$ cat src/rtl/cache_miss_fill_fsm.sv
// rtl/cache_miss_fill_fsm.sv - L1 miss handler: fetches an 8-word block into the victim way, then rewrites both ways' metadata
`timescale 1ns/1ps
module cache_miss_fill_fsm #(
  parameter int NUM_WORDS = 8,
  parameter int TAG_W     = 6
) (
  input  logic        clk,
  input  logic        rst,
  input  logic        miss_detected,
  input  logic [15:0] miss_addr,
  input  logic        victim_way,
  input  logic [7:0]  other_meta,
  input  logic [15:0] mem_data_in,
  input  logic        mem_data_valid,
  output logic        mem_en,
  output logic [15:0] mem_addr,
  output logic [15:0] cache_data,
  output logic        dataWE,
  output logic        metaWE,
  output logic [7:0]  WordEnable,
  output logic [63:0] blockSelect,
  output logic        write0,
  output logic        write1,
  output logic [7:0]  tag_out,
  output logic        miss,
  output logic        fsm_busy,
  output logic        done
);

  typedef enum logic [2:0] {IDLE, FILL, META_V, META_O, DONE} stateT;

  localparam logic [3:0] WORDS = 4'(NUM_WORDS);

  stateT            stateQ, stateD;
  logic [3:0]       issueCnt, issueCntD;
  logic [3:0]       recvCnt, recvCntD;
  logic [TAG_W-1:0] tagQ, tagD;
  logic [5:0]       indexQ, indexD;
  logic             victimQ, victimD;
  logic [6:0]       otherMetaQ, otherMetaD;  // {valid, tag}; the stored LRU bit is always rewritten

  logic unusedBits;
  assign unusedBits = ^{miss_addr[3:0], other_meta[6]};

  always_ff @(posedge clk or negedge rst) begin
    if (!rst) begin
      stateQ     <= IDLE;
      issueCnt   <= '0;
      recvCnt    <= '0;
      tagQ       <= '0;
      indexQ     <= '0;
      victimQ    <= 1'b0;
      otherMetaQ <= '0;
    end else begin
      stateQ     <= stateD;
      issueCnt   <= issueCntD;
      recvCnt    <= recvCntD;
      tagQ       <= tagD;
      indexQ     <= indexD;
      victimQ    <= victimD;
      otherMetaQ <= otherMetaD;
    end
  end

  always_comb begin
    stateD      = stateQ;
    issueCntD   = issueCnt;
    recvCntD    = recvCnt;
    tagD        = tagQ;
    indexD      = indexQ;
    victimD     = victimQ;
    otherMetaD  = otherMetaQ;
    mem_en      = 1'b0;
    mem_addr    = '0;
    cache_data  = '0;
    dataWE      = 1'b0;
    metaWE      = 1'b0;
    WordEnable  = '0;
    blockSelect = '0;
    write0      = 1'b0;
    write1      = 1'b0;
    tag_out     = '0;
    miss        = 1'b0;
    fsm_busy    = 1'b0;
    done        = 1'b0;

    if (stateQ != IDLE) begin
      miss        = 1'b1;
      fsm_busy    = 1'b1;
      blockSelect = 64'(1) << indexQ;
    end

    case (stateQ)
      IDLE: begin
        issueCntD = '0;
        recvCntD  = '0;
        if (miss_detected) begin
          tagD       = miss_addr[15 -: TAG_W];
          indexD     = miss_addr[9:4];
          victimD    = victim_way;
          otherMetaD = {other_meta[7], other_meta[5:0]};
          stateD     = FILL;
        end
      end
      FILL: begin
        // Requests stream out one per cycle; returns are written as they arrive.
        if (issueCnt < WORDS) begin
          mem_en    = 1'b1;
          mem_addr  = {tagQ, indexQ, issueCnt[2:0], 1'b0};
          issueCntD = issueCnt + 4'd1;
        end
        if (mem_data_valid && (recvCnt < WORDS)) begin
          cache_data = mem_data_in;
          dataWE     = 1'b1;
          WordEnable = 8'(1) << recvCnt[2:0];
          write0     = ~victimQ;
          write1     = victimQ;
          recvCntD   = recvCnt + 4'd1;
          if (recvCnt == WORDS - 4'd1) stateD = META_V;
        end
      end
      META_V: begin
        metaWE  = 1'b1;
        write0  = ~victimQ;
        write1  = victimQ;
        tag_out = {1'b1, 1'b0, tagQ};
        stateD  = META_O;
      end
      META_O: begin
        metaWE  = 1'b1;
        write0  = victimQ;
        write1  = ~victimQ;
        tag_out = {otherMetaQ[6], 1'b1, otherMetaQ[5:0]};
        stateD  = DONE;
      end
      DONE: begin
        done   = 1'b1;
        stateD = IDLE;
      end
      default: stateD = IDLE;
    endcase
  end

endmodule

$ cat config.mk
export PLATFORM = ihp-sg13g2
export DESIGN_NAME = cache_miss_fill_fsm
export DESIGN_NICKNAME = d
export VERILOG_FILES = /design/src/rtl/cache_miss_fill_fsm.sv
export SDC_FILE = /design/constraint.sdc
export NUM_CORES = 1
export LEC_CHECK = 0
export BUFFER_PORTS_ARGS = -buffer_cell sg13g2_buf_4
export CAP_MARGIN = 0
export CORE_MARGIN = 25
export CORE_UTILIZATION = 41
export CTS_CLUSTER_SIZE = 4
export DETAILED_ROUTE_END_ITERATION = 16
export PLACE_DENSITY = 0.76
export SYNTH_ARGS = -nofsm -noshare
export SYNTH_HDL_FRONTEND = slang
export SYNTH_SLANG_ARGS = --single-unit
$ cat constraint.sdc
create_clock -name clk -period 0.9 [get_ports clk]
set_input_delay 0.045 -clock clk [delete_from_list [all_inputs] [get_ports clk]]
set_output_delay 0.045 -clock clk [all_outputs]
set_load 0.01 [all_outputs]
$ cat ihp-sg13g2_excerpts/config.mk
# From ihp-sg13g2/config.mk (excerpt)
# The design's config.mk overrides what is set with ?=.
export DONT_USE_CELLS += \
sg13g2_lgcp_1 \
sg13g2_sighold \
sg13g2_slgcp_1 \
sg13g2_dfrbp_2
export IO_PLACER_V ?= Metal2
export IO_PLACER_H ?= Metal3
export CORE_MARGIN ?= 17.5
export PLACE_DENSITY ?= 0.65
export MIN_ROUTING_LAYER    ?= Metal2
export MAX_ROUTING_LAYER    ?= Metal5
$ cat ihp-sg13g2_excerpts/tech.lef
# From ihp-sg13g2/lef/sg13g2_tech.lef (excerpt)
LAYER Metal2
  TYPE ROUTING ;
  DIRECTION VERTICAL ;
  PITCH 0.48 ;
  WIDTH 0.20 ;
END Metal2
LAYER Metal3
  TYPE ROUTING ;
  DIRECTION HORIZONTAL ;
  PITCH 0.42 ;
  WIDTH 0.20 ;
END Metal3
LAYER Metal4
  TYPE ROUTING ;
  DIRECTION VERTICAL ;
  PITCH 0.48 ;
  WIDTH 0.20 ;
END Metal4
LAYER Metal5
  TYPE ROUTING ;
  DIRECTION HORIZONTAL ;
  PITCH 0.42 ;
  WIDTH 0.20 ;
END Metal5
# From ihp-sg13g2/lef/sg13g2_stdcell.lef (excerpt)
SITE CoreSite
  CLASS CORE ;
  SIZE 0.48 BY 3.78 ;
END CoreSite
$ cat ihp-sg13g2_excerpts/setRC.tcl
# From ihp-sg13g2/setRC.tcl (excerpt)
# Resistance in kohm and capacitance in pF, per um of wire. Final timing uses extracted values instead.
set_layer_rc -layer Metal2 -resistance 2.53519E-03 -capacitance 1.69121E-04
set_layer_rc -layer Metal3 -resistance 1.54329E-03 -capacitance 1.82832E-04
set_layer_rc -layer Metal4 -resistance 6.31424E-04 -capacitance 1.66454E-04
set_layer_rc -layer Metal5 -resistance 6.84051E-04 -capacitance 8.57431E-05
set_wire_rc -signal -resistance 2.07259E-03 -capacitance 1.73072E-04
set_wire_rc -clock -resistance 2.48603E-03 -capacitance 1.44812E-04
$ cat ihp-sg13g2_excerpts/cells.lib
/* Excerpt of the cell library that the flow read, with its values unchanged. It holds, for a
   selection of cell families, the type with the most total area after synthesis of the first run.
   It also covers part of the worst setup path after layout of the first run. Some of that path's
   arcs have their delay table, with only the index points near the path's slews and loads. Further
   tables are examples, with their first few index points only. Other cells, attributes and tables
   are omitted. */
/* ihp-sg13g2/lib/sg13g2_stdcell_typ_1p20V_25C.lib */
library (sg13g2_stdcell_typ_1p20V_25C) {
  delay_model : table_lookup;
  capacitive_load_unit (1,pf);
  leakage_power_unit : "1pW";
  time_unit : "1ns";
  voltage_unit : "1V";
  input_threshold_pct_fall : 50;
  input_threshold_pct_rise : 50;
  nom_temperature : 25;
  nom_voltage : 1.2;
  output_threshold_pct_fall : 50;
  output_threshold_pct_rise : 50;
  slew_lower_threshold_pct_fall : 20;
  slew_lower_threshold_pct_rise : 20;
  slew_upper_threshold_pct_fall : 80;
  slew_upper_threshold_pct_rise : 80;
  operating_conditions (sg13g2_stdcell_typ_1p20V_25C) {
    process : 1;
    temperature : 25;
    voltage : 1.2;
  }
  lu_table_template (TIMING_DELAY_7x7ds1) {
    variable_1 : input_net_transition;
    variable_2 : total_output_net_capacitance;
  }
  power_lut_template (passive_POWER_7x1ds1) {
    variable_1 : input_transition_time;
  }
  cell (sg13g2_and2_1) {
    area : 9.072;
    cell_leakage_power : 137.61;
    pin (X) {
      direction : "output";
      function : "(A*B)";
    }
    pin (A) {
      direction : "input";
      capacitance : 0.00254256;
    }
    pin (B) {
      direction : "input";
      capacitance : 0.00253612;
    }
  }
  cell (sg13g2_buf_1) {
    area : 7.2576;
    pin (X) {
      direction : "output";
      function : "A";
      timing () {
        related_pin : "A";
        timing_sense : positive_unate;
        timing_type : combinational;
        cell_rise (TIMING_DELAY_7x7ds1) {
          index_1 ("0.0186, 0.0966");
          index_2 ("0.001, 0.0234");
          values ( \
            "0.0497009, 0.115315", \
            "0.0829743, 0.149228" \
          );
        }
      }
    }
    pin (A) {
      direction : "input";
      capacitance : 0.00226339;
    }
  }
  cell (sg13g2_buf_2) {
    area : 9.072;
    pin (X) {
      direction : "output";
      function : "A";
      timing () {
        related_pin : "A";
        timing_sense : positive_unate;
        timing_type : combinational;
        cell_rise (TIMING_DELAY_7x7ds1) {
          index_1 ("0.0186, 0.0966");
          index_2 ("0.001, 0.0468, 0.078");
          values ( \
            "0.0560683, 0.126202, 0.169967", \
            "0.0935084, 0.164723, 0.20844" \
          );
        }
      }
    }
    pin (A) {
      direction : "input";
      capacitance : 0.00261926;
    }
  }
  cell (sg13g2_buf_8) {
    area : 23.5872;
    pin (X) {
      direction : "output";
      function : "A";
      timing () {
        related_pin : "A";
        timing_sense : positive_unate;
        timing_type : combinational;
        cell_rise (TIMING_DELAY_7x7ds1) {
          index_1 ("0.0186, 0.0966");
          index_2 ("0.001, 0.1872, 0.312");
          values ( \
            "0.0558704, 0.128711, 0.172578", \
            "0.0936785, 0.167695, 0.211413" \
          );
        }
      }
    }
    pin (A) {
      direction : "input";
      capacitance : 0.00856578;
    }
  }
  cell (sg13g2_dfrbpq_1) {
    area : 48.9888;
    cell_leakage_power : 510.516;
    pin (Q) {
      direction : "output";
      function : "IQ";
    }
    pin (CLK) {
      direction : "input";
      capacitance : 0.00276968;
      internal_power () {
        rise_power (passive_POWER_7x1ds1) {
          index_1 ("0.0186, 0.0966, 0.174");
          values ( \
            "0.0110468, 0.0106605, 0.0106869" \
          );
        }
      }
    }
    pin (D) {
      direction : "input";
      capacitance : 0.00141962;
    }
    pin (RESET_B) {
      direction : "input";
      capacitance : 0.00508666;
    }
    ff (IQ,IQN) {
      clear : "RESET_B'";
      clocked_on : "CLK";
      next_state : "D";
    }
  }
  cell (sg13g2_dfrbpq_2) {
    area : 50.8032;
    pin (Q) {
      direction : "output";
      function : "IQ";
      timing () {
        related_pin : "CLK";
        timing_sense : non_unate;
        timing_type : rising_edge;
        cell_rise (TIMING_DELAY_7x7ds1) {
          index_1 ("0.0186, 0.0966");
          index_2 ("0.001, 0.0468, 0.078");
          values ( \
            "0.167479, 0.239245, 0.282804", \
            "0.205028, 0.276785, 0.320311" \
          );
        }
      }
    }
    pin (CLK) {
      direction : "input";
      capacitance : 0.00277906;
    }
    pin (D) {
      direction : "input";
      capacitance : 0.00142328;
    }
    pin (RESET_B) {
      direction : "input";
      capacitance : 0.00513072;
    }
    ff (IQ,IQN) {
      clear : "RESET_B'";
      clocked_on : "CLK";
      next_state : "D";
    }
  }
  cell (sg13g2_inv_1) {
    area : 5.4432;
    pin (Y) {
      direction : "output";
      function : "!(A)";
      timing () {
        related_pin : "A";
        timing_sense : negative_unate;
        timing_type : combinational;
        cell_rise (TIMING_DELAY_7x7ds1) {
          index_1 ("0.174, 0.3294");
          index_2 ("0.001, 0.0234, 0.039");
          values ( \
            "0.0494593, 0.16103, 0.211237", \
            "0.06145, 0.213087, 0.276414" \
          );
        }
      }
    }
    pin (A) {
      direction : "input";
      capacitance : 0.00286745;
    }
  }
  cell (sg13g2_mux2_1) {
    area : 18.144;
    cell_leakage_power : 246.339;
    pin (X) {
      direction : "output";
      function : "(!S*A0)+(S*A1)";
    }
    pin (A0) {
      direction : "input";
      capacitance : 0.00278055;
    }
    pin (A1) {
      direction : "input";
      capacitance : 0.00288461;
    }
    pin (S) {
      direction : "input";
      capacitance : 0.00505031;
    }
  }
  cell (sg13g2_nand2_1) {
    area : 7.2576;
    cell_leakage_power : 81.2456;
    pin (Y) {
      direction : "output";
      function : "!(A*B)";
    }
    pin (A) {
      direction : "input";
      capacitance : 0.00288593;
    }
    pin (B) {
      direction : "input";
      capacitance : 0.00297812;
    }
  }
  cell (sg13g2_nand4_1) {
    area : 10.8864;
    pin (Y) {
      direction : "output";
      function : "!(A*B*C*D)";
      timing () {
        related_pin : "A";
        timing_sense : negative_unate;
        timing_type : combinational;
        cell_fall (TIMING_DELAY_7x7ds1) {
          index_1 ("0.0966, 0.174");
          index_2 ("0.001, 0.0234");
          values ( \
            "0.0832838, 0.269501", \
            "0.101703, 0.302745" \
          );
        }
      }
    }
    pin (A) {
      direction : "input";
      capacitance : 0.00287103;
    }
    pin (B) {
      direction : "input";
      capacitance : 0.00301034;
    }
    pin (C) {
      direction : "input";
      capacitance : 0.00302907;
    }
    pin (D) {
      direction : "input";
      capacitance : 0.00299934;
    }
  }
  cell (sg13g2_nor2_1) {
    area : 7.2576;
    cell_leakage_power : 82.9235;
    pin (Y) {
      direction : "output";
      function : "!(A+B)";
    }
    pin (A) {
      direction : "input";
      capacitance : 0.00304068;
    }
    pin (B) {
      direction : "input";
      capacitance : 0.00291906;
    }
  }
  cell (sg13g2_nor2b_1) {
    area : 9.072;
    pin (Y) {
      direction : "output";
      function : "!(A+!B_N)";
      timing () {
        related_pin : "B_N";
        timing_sense : positive_unate;
        timing_type : combinational;
        cell_rise (TIMING_DELAY_7x7ds1) {
          index_1 ("0.0186, 0.0966, 0.174");
          index_2 ("0.001, 0.0234, 0.039");
          values ( \
            "0.0718906, 0.203199, 0.292994", \
            "0.105429, 0.236985, 0.327056", \
            "0.126989, 0.258726, 0.348764" \
          );
        }
      }
    }
    pin (A) {
      direction : "input";
      capacitance : 0.00292348;
    }
    pin (B_N) {
      direction : "input";
      capacitance : 0.00226593;
    }
  }
}
======== Word-level counts from Yosys, hierarchy flattened ========
Cells that the tools add are included.
storage, ports and cells
  register bits after elaboration ......... 31
  input port bits ......................... 45
  output and inout bits ................... 120
  word-level logic and storage cells ...... 59
operators by class
  add/sub/neg operators ................... 2
  order comparisons ....................... 2
  eq/ne operators ......................... 9
  shift-type cells ........................ 2
  muxes and demuxes ....................... 27
  bitwise gates (word level) .............. 1
  reduce and logical (&&, ||, !) cells .... 9
operators by type and width
  kind                                                                   number
  16-bit two-way mux                                                     4
  64-bit two-way mux                                                     1
  1-bit by 6-bit left shift with 64-bit output, first input constant     1
  8-bit two-way mux                                                      2
  4-bit case mux with 2 select lines                                     2
  8-bit case mux with 2 select lines                                     1
  3-bit case mux with 4 select lines                                     1
  1-bit two-way mux                                                      9
  3-bit two-way mux                                                      3
  4-bit by 1-bit adder with 4-bit output, second input constant          2
  4-bit < comparator, second input constant                              2
  4-bit two-way mux                                                      2
  2-bit != test, second input constant                                   4
  1-bit by 3-bit left shift with 8-bit output, first input constant      1
  3-bit by 2-bit equality test with 1-bit output, second input constant  2
  1-bit case mux with 3 select lines                                     2
  2-bit AND reduction                                                    3
  4-bit by 3-bit equality test with 1-bit output, second input constant  1
  3-bit by 1-bit equality test with 1-bit output, second input constant  1
  3-bit equality test, second input constant                             1
  3-bit zero test                                                        1
  3-bit AND reduction                                                    1
  3-bit nonzero test                                                     1
  2-bit nonzero test                                                     1
  other kinds (3)                                                        3

======== Depth between registers and ports, before layout ========
Gate-level depths: netlist of the first run.
  depth after elaboration ................. 4
  mapped depth ............................ 7
  mapped depth without buffers ............ 5

======== Worst setup path after synthesis of the first run ========
No wires, ideal clock.
  kind .................................... reg2reg
  start ................................... register stateQ[1]
  end ..................................... register issueCnt[0]
  library setup time ...................... 0.122 ns
  arrival time ............................ 0.811 ns
  required time ........................... 0.778 ns
  slack ................................... -0.033 ns
  cell stages (with the launch flop) ...... 6
  path buffers ............................ 2
  clock period less this slack ............ 0.933 ns
  path through ............................ dfrbpq_1 -> buf_8 -> or2_1 -> buf_4 -> nor3_2 -> mux2_1
on the way
  longest elaborated chain between the ends .. 3
  elaborated cells between the ends (all ways) .. 6
  classes of those cells .................. 2 x eq/ne; 1 x mux; 3 x reduce/logical
RTL lines
  what                                                                               RTL line  RTL
  start: declaration                                                                 34        stateT stateQ, stateD;
  start signal: assignment                                                           55        stateQ <= stateD;
  3-bit by 1-bit equality test with 1-bit output or 3-bit zero test (tied branches)  93        case (stateQ)
  2-bit != test (no line) or 2-bit nonzero test (tied branches)                      -
  2-bit AND reduction (no line)                                                      -
  end signal: assignment                                                             56        issueCnt <= issueCntD;
  end: declaration                                                                   35        logic [3:0] issueCnt, issueCntD;
Parallel ways exist; a longest one is shown, timed or not.
A chain may end at the register's enable or synchronous reset.

======== Final worst setup path of the first run ========
  start ................................... register stateQ[0]
  end ..................................... output port WordEnable[3]
on the way
  longest elaborated chain between the ends .. 2
RTL lines
  what                                            RTL line  RTL
  3-bit by 1-bit equality test with 1-bit output  93
  8-bit two-way mux                               93
  end: declaration                                20        output logic [7:0] WordEnable,
Every way passes these cells.

======== Cells and area after synthesis of the first run, for the excerpt's cell types ========
cells by type
  cell type         number  area (sq um)
  dfrbpq_1          31      1518.7
  nor2_1            71      515.3
  mux2_1            22      399.2
  and2_1            36      326.6
  nand2_1           29      210.5
  buf_1             13      94.3
  buf_2             8       72.6
  inv_1             13      70.8
  nor2b_1           6       54.4
  buf_8             2       47.2
  nand4_1           4       43.5
  other types (18)  65      689.3
  all cells         300     4042.3

======== Slew, load and delay along the final worst setup path of the first run ========
Loads are pin plus wire capacitance. Wire resistance can move a delay away from a plain table lookup.
launch
  kind .................................... reg2out
  launch clock arrival .................... 0.2338 ns
arc by arc
  cell type  pins      edge in and out  wire delay to the input (ns)  slew at the input (ns)  fanout  output load (pF)  arc delay (ns)
  dfrbpq_2   CLK -> Q  rise -> rise     0.0000                        0.0435                  4       0.0232            0.2142
  buf_2      A -> X    rise -> rise     0.0004                        0.0590                  2       0.0166            0.0993
  buf_1      A -> X    rise -> rise     0.0004                        0.0450                  2       0.0132            0.0968
  nor2b_1    B_N -> Y  rise -> rise     0.0002                        0.0623                  1       0.0099            0.1430
  nand4_1    A -> Y    rise -> fall     0.0002                        0.1067                  2       0.0132            0.1877
  inv_1      A -> Y    fall -> rise     0.0002                        0.1794                  1       0.0126            0.1085
  buf_8      A -> X    rise -> rise     0.0002                        0.0880                  1       0.0167            0.0957
end of the path
  arrival time ............................ 1.1808 ns
  required time ........................... 0.8550 ns
  slack ................................... -0.3258 ns

==> qor.csv, run 1 <==
stage;metric;value;unit
placed_design;post-detail-place hpwl;12000;um
die;total die area;22300;um^2
placed_design;gp weighted congestion;0.531;
cts;Inserted Clock Buffers;9;
logic_synthesis;Post-Synthesis Cell Area;4040;um^2
logic_synthesis;area leader, netlist;dfrbpq_1;
critical_path;Worst Setup Path Type;reg -> out;
critical_path;Startpoint Class;flip-flop;
cells_and_area;Final #Nets;610;
critical_path;Reg2Reg Setup Slack;-0.20;ns
routing;WL final;21400;um
sta;relative slew slack;88.8;%
die;core region area;9300;um^2
critical_path;CP required;0.85;ns
cts;worst skew pair latency;0.23;ns
cells_and_area;Diodes inserted;0;
critical_path;CP Capture Type;primary output;
sta;post-layout min period;1.23;ns
sta;FMAX;816;MHz
routing;# DRC;0;
critical_path;crit path DAT;1.18;ns
global_route;largest net degree at the start of global routing;9;
routing;post-route antenna net violation count;0;
die;row count;25;
critical_path;FF-to-FF path depth;7;
logic_synthesis;register area share after synthesis;37.6;%
critical_path;worst reg2reg path endpoint;recvCnt[2];
sta;fin. max-slew vios;0;
routing;DR vias;3581;
sta;final hold viol count;0;
logic_synthesis;largest cells by area after synthesis;dfrbpq_1 (38%), nor2_1 (13%), mux2_1 (9.9%);
run_status;failing checks;negative setup slack;
cells_and_area;share of cells above drive strength 1;62.1;%
critical_path;Crit Reg-Reg Startpoint;stateQ[0];
die;Initial Util;43.5;%
cells_and_area;Post-Layout Cell Count;564;
power_and_ir_drop;leak pwr;180;nW
run_status;status;finished, violations left;
die;Die H;149;um
cts;Root Buffer;buf_4;
flow_run;max-cap viol count;0;
worst_hold_path;Hold Crit Class;in -> reg;
worst_hold_path;min-delay src;miss_addr[10];
logic_synthesis;Synth Instances;300;
cts;Clock Sink Count;31;
cts;CTS tree;done;
sta;final setup margin;-0.326;ns
global_route;GRT Total Usage;9.33;%
logic_synthesis;syn nets;345;
die;horizontal die dimension;149;um
placed_design;DP Cell Count;480;
critical_path;crit-path max FO;4;
critical_path;Critical Path Sink;WordEnable[3];
logic_synthesis;Cell variety after synth;29;
global_route;initial antenna violation count;0;
sta;period utilisation layout;136;%
routing;wire per inst;37.9;um
die;Tapcells;0;
cts;H-tree depth;3;
global_route;vias in the first global route;2848;
global_route;total gr overflow;0;
placed_design;Placed Area;6580;um^2
routing;DRT Pass-1 Iters;5;
sta;Slew @ Worst Pin;0.281;ns
cells_and_area;area delta synth->final;118;%
sta;max-fanout violation count;0;
sta;Final Skew;0.00785;ns
routing;initial drt markers;499;
power_and_ir_drop;Max IR drop VDD;12000;uV
routing;via/cell ratio;6.35;
critical_path;CP Launch Point;stateQ[0];
cells_and_area;filler instances;154;
sta;Final setup viols;144;
logic_synthesis;Ys Warns;1;
sta;final hold slack;0.0134;ns
cts;clk buf depth;2;
power_and_ir_drop;PwrDens;1330;nW/um^2
logic_synthesis;Synth Area per Inst;13.5;um^2
placed_design;PortBufs;158;
die;number of I/O pins;165;
sta;RSZ-0062 raised after global routing;true;
cts;clock-pin slew on the worst setup and hold paths;0.04;ns
worst_hold_path;hold path cells;2;
global_route;first-pass GRT wire length;22300;um
logic_synthesis;Synth top area share;37.6;%
logic_synthesis;FF+latch count, synth;31;
cells_and_area;post-route cell area;8830;um^2
## flip-flops by register name, summed over array words and instances, names as in the netlist
signal / count
indexQ: 6
issueCnt: 4
tagQ: 6
otherMetaQ: 7
recvCnt: 4
victimQ: 1
stateQ: 3
## metal layers
metal	global-route usage [%]	wire, um	up-vias
Metal5	0	0	-
Metal4	0	2040	0
Metal3	11.4	6820	283
Metal2	27.9	12500	1780
Metal1	-	-	1518
## stage by stage
| step | power [mW] | util [%] | TNS (ns) | setup slack (ns) |
|---|---|---|---|---|
| 6_report | 11.7 | 94.9 | -28.68 | -0.326 |
| 5_1_grt | 12.2 | 94.9 | -36.90 | -0.409 |
| 3_5_place_dp | 7.76 | 70.8 | -0.330 | -0.0380 |
| 2_1_floorplan | 5.48 | - | -0.0419 | -0.0328 |
| 4_1_cts | 9.64 | 82.6 | -17.18 | -0.203 |
| 3_3_place_gp | 7.67 | 70.8 | 0 | 0.00270 |
## kinds of logic (layout without fill, tap and decap cells)
logic type             after synthesis  after routing  share of synthesized area, %
flip-flops                          31             31                          37.6
other                                1              1                         0.180
buffers and inverters               42            306                          8.84
AND/OR/NAND/NOR                    183            183                          38.3
AO/OA/AOI/OAI                       21             21                          5.20
multiplexers                        22             22                          9.87
## placed cells by master, fill, tap and decap left out, types with 4 or more instances in the layout
cell type | synthesis | final
buf_4 | 4 | 115
buf_8 | 2 | 80
nor2_2 | 1 | 69
buf_1 | 13 | 52
and2_1 | 36 | 29
buf_2 | 8 | 23
mux2_1 | 22 | 22
dfrbpq_1 | 31 | 22
nand2_2 | 0 | 18
dlygate4sd3_1 | 0 | 16
nand3_1 | 12 | 12
inv_1 | 13 | 11
nand2_1 | 29 | 11
dfrbpq_2 | 0 | 9
a21oi_1 | 12 | 7
and2_2 | 0 | 7
nand3b_1 | 6 | 6
a21oi_2 | 0 | 5
nor2b_2 | 0 | 5
nor3_2 | 2 | 4
nand4_1 | 4 | 4
nor4_2 | 0 | 4
a22oi_1 | 4 | 4
buf_16 | 0 | 4
## cell usage after synthesis
library cell,instances
or2_1,1
dfrbpq_1,31
a22oi_1,4
nor3_1,4
tielo,1
mux2_1,22
nand3_1,12
nand3b_1,6
buf_4,4
nand2_1,29
inv_1,13
buf_1,13
nor3_2,2
nor4_1,4
nor2b_1,6
buf_8,2
a21o_1,2
nand2b_1,3
nor2_1,71
inv_2,2
nand4_1,4
or3_1,2
o21ai_1,2
a221oi_1,1
a21oi_1,12
or4_1,2
buf_2,8
nor2_2,1
and2_1,36
## how the worst min path moves through the flow
stage / to / slack [ns]
after floorplan: indexQ[0] / 0.14
after global placement: otherMetaQ[0] / 0.24
after detailed placement: tagQ[2] / 0.24
after CTS: tagQ[4] / 0.006
after global routing: tagQ[0] / -0.01
final: tagQ[0] / 0.01
## cell type report
type	instances	area, um^2	area share, %
Clock buffer	9	131	1.48
Multi-Input combinational cell	226	2590	29.3
Clock inverter	1	5.44	0.0617
Sequential cell	31	1530	17.4
Inverter	15	105	1.19
Tie cell	1	7.26	0.0822
Timing Repair Buffer	281	4450	50.5
## repair_timing
item,4_1_cts,5_1_grt
endpoints found under the setup margin,133,143
setup buffers,32,33
endpoints found under the hold margin,0,16
hold buffers,0,16
pin swaps,58,25
resized for setup,130,110
## report_power, final
group / switching (mW) / internal, mW
registers: 0.499 / 2.78
logic: 3.45 / 4.19
clock network: 0.409 / 0.370
total: 4.36 / 7.34
## critical path, cell delays in order, from the launching register on
cell and delay, ns:
dfrbpq_2 0.21, buf_2 0.10, buf_1 0.10, nor2b_1 0.14
nand4_1 0.19, inv_1 0.11, buf_8 0.10
Note: power is estimated with default switching activity, not from simulation.
==> run 2: changes to the inputs <==
CELL_PAD_IN_SITES_DETAIL_PLACEMENT = 0   (was not set)
CELL_PAD_IN_SITES_GLOBAL_PLACEMENT = 1   (was not set)
CORE_UTILIZATION = 29   (was 41)
SKIP_CTS_REPAIR_TIMING = 1   (was not set)
==> qor.csv, run 2 (synthesis gave the netlist of run 1 again) <==
stage;metric;value;unit;change
power_and_ir_drop;PwrDens;1250;nW/um^2;was 1330 nW/um^2
placed_design;Placed Area;6670;um^2;was 6580 um^2
cts;H-tree depth;3;;unchanged
cts;Inserted Clock Buffers;9;;unchanged
cells_and_area;post-route cell area;8200;um^2;was 8830 um^2
routing;wire per inst;28.9;um;was 37.9 um
cells_and_area;most frequent cells in the layout;buf_4 (142), nor2_2 (59), buf_8 (58), buf_1 (39), and2_1 (36);;was buf_4 (115), buf_8 (80), nor2_2 (69), buf_1 (52), and2_1 (29)
flow_run;max-cap viol count;0;;unchanged
sta;Final Skew;0.00313;ns;was 0.00785 ns
cells_and_area;share of cells above drive strength 1;59.3;%;was 62.1%
power_and_ir_drop;leak pwr;420;nW;was 180 nW
routing;DR vias;2786;;was 3581
sta;RSZ-0062 raised after global routing;true;;unchanged
cells_and_area;commonest non-fill, non-tap cell in the layout;buf_4;;unchanged
critical_path;FF-to-FF path depth;5;;was 7
placed_design;gp weighted congestion;0.525;;was 0.531
routing;DR WL Metal3;5250;um;was 6820 um
global_route;total gr overflow;0;;unchanged
sta;post-layout min period;1.15;ns;was 1.23 ns
critical_path;Worst Setup Path Type;reg -> out;;unchanged
cells_and_area;max reg flops;7;;unchanged
cts;Root Buffer;buf_4;;unchanged
routing;Max Used Layer;Metal4;;unchanged
routing;post-route antenna net violation count;0;;unchanged
die;core region area;13300;um^2;was 9300 um^2
die;number of I/O pins;165;;unchanged
die;Initial Util;30.3;%;was 43.5%
routing;via/cell ratio;5.21;;was 6.35
cells_and_area;registers with the most flip-flops;otherMetaQ (7), indexQ (6), tagQ (6);;unchanged
cells_and_area;Diodes inserted;0;;unchanged
sta;final hold viol count;0;;unchanged
cells_and_area;area delta synth->final;103;%;was 118%
power_and_ir_drop;Max IR drop VDD;25600;uV;was 12000 uV
cells_and_area;Final #Nets;581;;was 610
cells_and_area;filler instances;681;;was 154
global_route;GRT Total Usage;6.77;%;was 9.33%
routing;wire length on Metal2;9970;um;was 12500 um
routing;WL Metal4;222;um;was 2040 um
global_route;initial antenna violation count;0;;unchanged
cts;CTS tree;done;;unchanged
critical_path;Slowest cell on crit path;or3_2;;was dfrbpq_2
cts;worst skew pair latency;0.22;ns;was 0.23 ns
sta;Slew @ Worst Pin;0.250;ns;was 0.281 ns
global_route;largest net degree at the start of global routing;9;;unchanged
cts;clk buf depth;2;;unchanged
critical_path;Startpoint Class;flip-flop;;unchanged
die;horizontal die dimension;168;um;was 149 um
worst_hold_path;Hold Crit Class;in -> reg;;unchanged
sta;final setup margin;-0.248;ns;was -0.326 ns
sta;TNS Setup;-20.54;ns;was -28.68 ns
critical_path;crit-path max FO;8;;was 4
placed_design;post-detail-place hpwl;12500;um;was 12000 um
sta;relative slew slack;90.0;%;was 88.8%
placed_design;PortBufs;158;;unchanged
worst_hold_path;hold path cells;2;;unchanged
sta;FMAX;871;MHz;was 816 MHz
run_status;status;finished, violations left;;unchanged
critical_path;CP peak stage delay;0.24;ns;was 0.21 ns
sta;fin. max-slew vios;0;;unchanged
sta;max-fanout violation count;0;;unchanged
run_status;failing checks;negative setup slack;;unchanged
critical_path;CP Capture Type;primary output;;unchanged
cts;clock-pin slew on the worst setup and hold paths;0.04;ns;about the same
routing;DRT Pass-1 Iters;4;;was 5
critical_path;crit path DAT;1.10;ns;was 1.18 ns
global_route;vias in the first global route;2712;;was 2848
sta;period utilisation layout;128;%;was 136%
die;Die H;168;um;was 149 um
sta;final hold slack;0.0167;ns;was 0.0134 ns
routing;initial drt markers;209;;was 499
die;Tapcells;0;;unchanged
global_route;first-pass GRT wire length;20900;um;was 22300 um
cts;Clock Sink Count;31;;unchanged
cells_and_area;Largest Register;otherMetaQ;;unchanged
die;row count;30;;was 25
sta;Final setup viols;126;;was 144
critical_path;CP required;0.85;ns;about the same
critical_path;critical-path cell list;nor3_2 -> buf_2 -> or3_2 -> buf_1 -> nor2_2 -> buf_4;;was buf_2 -> buf_1 -> nor2b_1 -> nand4_1 -> inv_1 -> buf_8
die;total die area;28200;um^2;was 22300 um^2
routing;WL final;15400;um;was 21400 um
routing;# DRC;0;;unchanged
run 2: cell types whose count changed in the layout (fill, tap and decap cells not counted), moves of 7 or more:
cell	delta
nand2_1	+8
buf_1	-13
nor2_1	+10
buf_8	-22
dlygate4sd3_1	-11
buf_4	+27
nor2_2	-10
nand2_2	-8
and2_2	-7
and2_1	+7
buf_2	-8
run 2: worst paths after layout:
check / startpoint / endpoint / slack, ns
min reg2reg: otherMetaQ[1] / otherMetaQ[1] / 0.32
min in group asynchronous: rst / recvCnt[2] / 0.03
min: miss_addr[10] / tagQ[0] / 0.02
max in group asynchronous: rst / tagQ[0] / 0.56
max reg2reg: recvCnt[3] / recvCnt[1] / -0.03
max: stateQ[0] / blockSelect[6] / -0.25
run 2: per-stage QoR:
step                      total power, mW  setup slack (ns)  utilization (%)  std cells
after floorplan                      5.48           -0.0328                -        300
after global placement               7.78           -0.0221             50.0        496
after detailed placement             7.86           -0.0450             50.0        496
after CTS                            8.55            -0.298             51.0        506
after global routing                 10.9            -0.311             61.5        535
final                                10.3            -0.248             61.5        535
run 2: final cells by class:
cell class	count	area (um^2)	share of cell area, %
sequential	31	1530	18.7
clock inverter	1	5.44	0.0664
clock buffer	9	131	1.59
inverter	15	129	1.57
multi-input combinational	226	2500	30.5
timing repair buffer	252	3890	47.5
tie	1	7.26	0.0886
run 2: per-layer routing:
| metal | GRT usage [%] | vias to the layer above |
|---|---|---|
| Metal5 | 0 | - |
| Metal4 | 0 | 0 |
| Metal3 | 9.09 | 50 |
| Metal2 | 19.1 | 1270 |
| Metal1 | - | 1466 |
run 2: critical path, delay by kind of cell, from the launching register on:
family	cells	cell delay, ns
buf+inv	3	0.30
simple gates	3	0.36
flops	1	0.22
run 2: report_power, final:
part	internal [mW]	switching (mW)	total, mW
clock network	0.368	0.308	0.676
logic	3.70	2.75	6.44
registers	2.77	0.381	3.15
total	6.84	3.44	10.3
==> run 3: changes to the inputs <==
RECOVER_POWER = 50   (was not set)
==> qor.csv, run 3 (synthesis gave the netlist of run 1 again) <==
stage;metric;value;unit;change
critical_path;crit path DAT;1.10;ns;about the same
critical_path;Slowest cell on crit path;or3_2;;unchanged
critical_path;CP Capture Type;primary output;;unchanged
critical_path;Startpoint Class;flip-flop;;unchanged
cells_and_area;Largest Register;otherMetaQ;;unchanged
sta;max-fanout violation count;0;;unchanged
cells_and_area;registers with the most flip-flops;otherMetaQ (7), indexQ (6), tagQ (6);;unchanged
run_status;status;finished, violations left;;unchanged
sta;Final Skew;0.00331;ns;was 0.00313 ns
placed_design;post-detail-place hpwl;12500;um;unchanged
global_route;total gr overflow;0;;unchanged
power_and_ir_drop;Reg power frac;30.7;%;about the same
critical_path;FF-to-FF path depth;5;;unchanged
die;Tapcells;0;;unchanged
die;row count;30;;unchanged
sta;final hold viol count;0;;unchanged
worst_hold_path;hold path cells;2;;unchanged
sta;RSZ-0062 raised after global routing;true;;unchanged
power_and_ir_drop;Max IR drop VDD;25600;uV;about the same
sta;post-layout min period;1.15;ns;about the same
cells_and_area;share of cells above drive strength 1;59.1;%;was 59.3%
run_status;failing checks;negative setup slack;;unchanged
die;horizontal die dimension;168;um;unchanged
critical_path;CP peak stage delay;0.24;ns;about the same
cells_and_area;area delta synth->final;103;%;about the same
cts;clk buf depth;2;;unchanged
sta;Slew @ Worst Pin;0.250;ns;about the same
routing;DRT Pass-1 Iters;4;;unchanged
cells_and_area;filler instances;682;;was 681
die;core region area;13300;um^2;unchanged
critical_path;worst reg2reg path endpoint;recvCnt[1];;unchanged
global_route;GRT Total Usage;6.77;%;unchanged
die;Initial Util;30.3;%;unchanged
power_and_ir_drop;PwrDens;1250;nW/um^2;about the same
power_and_ir_drop;leak pwr;420;nW;about the same
critical_path;critical-path cell list;nor3_2 -> buf_2 -> or3_2 -> buf_1 -> nor2_2 -> buf_4;;unchanged
power_and_ir_drop;Net Sw Frac;33.4;%;was 33.5%
placed_design;gp weighted congestion;0.525;;unchanged
global_route;largest net degree at the start of global routing;9;;unchanged
die;number of I/O pins;165;;unchanged
sta;TNS Setup;-20.30;ns;was -20.54 ns
sta;fin. max-slew vios;0;;unchanged
cts;worst skew pair latency;0.22;ns;about the same
critical_path;CP Launch Point;stateQ[0];;unchanged
cts;Root Buffer;buf_4;;unchanged
sta;Final setup viols;126;;unchanged
critical_path;Crit Reg-Reg Startpoint;recvCnt[3];;unchanged
cells_and_area;max reg flops;7;;unchanged
cts;Inserted Clock Buffers;9;;unchanged
flow_run;max-cap viol count;0;;unchanged
sta;relative slew slack;90.0;%;about the same
cts;H-tree depth;3;;unchanged
critical_path;Reg2Reg Setup Slack;-0.03;ns;about the same
critical_path;buffer and inverter count on the worst path;3;;unchanged
global_route;vias in the first global route;2712;;unchanged
die;total die area;28200;um^2;unchanged
cts;clock-pin slew on the worst setup and hold paths;0.04;ns;about the same
power_and_ir_drop;Internal;6.83;mW;was 6.84 mW
routing;initial drt markers;214;;was 209
critical_path;Worst Setup Path Type;reg -> out;;unchanged
sta;period utilisation layout;128;%;about the same
critical_path;crit-path max FO;8;;unchanged
global_route;initial antenna violation count;0;;unchanged
die;Die H;168;um;unchanged
worst_hold_path;Worst Hold Path EP;tagQ[0];;unchanged
cells_and_area;Final #Nets;581;;unchanged
placed_design;dpl ws;-0.0450;ns;unchanged
worst_hold_path;min-delay src;miss_addr[10];;unchanged
routing;wire per inst;28.9;um;about the same
worst_hold_path;Hold Crit Class;in -> reg;;unchanged
cells_and_area;commonest non-fill, non-tap cell in the layout;buf_4;;unchanged
cells_and_area;most frequent cells in the layout;buf_4 (141), nor2_2 (59), buf_8 (58), buf_1 (40), and2_1 (36);;was buf_4 (142), nor2_2 (59), buf_8 (58), buf_1 (39), and2_1 (36)
critical_path;Stages on worst setup path;6;;unchanged
placed_design;PortBufs;158;;unchanged
power_and_ir_drop;clock share of power;6.6;%;about the same
cts;Clock Sink Count;31;;unchanged
routing;WL final;15500;um;was 15400 um
critical_path;CP required;0.85;ns;about the same
routing;DR vias;2805;;was 2786
routing;# DRC;0;;unchanged
cells_and_area;Diodes inserted;0;;unchanged
power_and_ir_drop;Net Switching;3.43;mW;was 3.44 mW
critical_path;Top delay family on crit path;simple AND/OR/NAND/NOR gates;;unchanged
routing;post-route antenna net violation count;0;;unchanged
power_and_ir_drop;combinational share of power;62.7;%;about the same
sta;final setup margin;-0.250;ns;was -0.248 ns
sta;FMAX;870;MHz;was 871 MHz
global_route;first-pass GRT wire length;20900;um;unchanged
cts;CTS tree;done;;unchanged
routing;via/cell ratio;5.24;;was 5.21
run 3: cell types whose count changed in the layout (fill, tap and decap cells not counted):
cell	change
buf_1	+1
buf_4	-1
run 3: metrics by stage:
| stage | std cells | hold WS [ns] | util (%) | power [mW] | instance area, um^2 |
|---|---|---|---|---|---|
| 2_1_floorplan | 300 | 0.142 | - | 5.48 | 4040 |
| 3_3_place_gp | 496 | 0.239 | 50.0 | 7.78 | 6670 |
| 3_5_place_dp | 496 | 0.240 | 50.0 | 7.86 | 6670 |
| 4_1_cts | 506 | 0.000746 | 51.0 | 8.55 | 6800 |
| 5_1_grt | 535 | 0.000398 | 61.4 | 10.9 | 8190 |
| 6_report | 535 | 0.0166 | 61.4 | 10.3 | 8190 |
run 3: final cells by class:
cell class	instances	area [um^2]	share of cell area, %
clock buffers	9	131	1.60
clock inverters	1	5.44	0.0665
inverters	15	129	1.57
multi-input cells	226	2500	30.5
flip-flops and latches	31	1530	18.7
tie cells	1	7.26	0.0886
repair buffers	252	3880	47.4
run 3: how the worst max path moves through the flow:
stage | end | slack, ns
detailed placement | blockSelect[22] | -0.05
floorplan | issueCnt[0] | -0.03
global placement | WordEnable[3] | -0.02
global route | blockSelect[53] | -0.31
CTS | blockSelect[62] | -0.30
finish | blockSelect[6] | -0.25
run 3: power by group through the flow:
stage	combinational (mW)	clock, mW	sequential (mW)
6_report	6.44	0.677	3.15
4_1_cts	4.74	0.701	3.11
2_1_floorplan	2.51	0	2.97
3_5_place_dp	4.73	0	3.13
5_1_grt	6.91	0.753	3.24
3_3_place_gp	4.67	0	3.11
run 3: metal layers:
metal | global-route usage (%) | share of wire [%] | wire length [um]
Metal3 | 9.09 | 34 | 5280
Metal2 | 19.1 | 64 | 9900
Metal4 | 0 | 1.8 | 283
Metal5 | 0 | 0 | 0
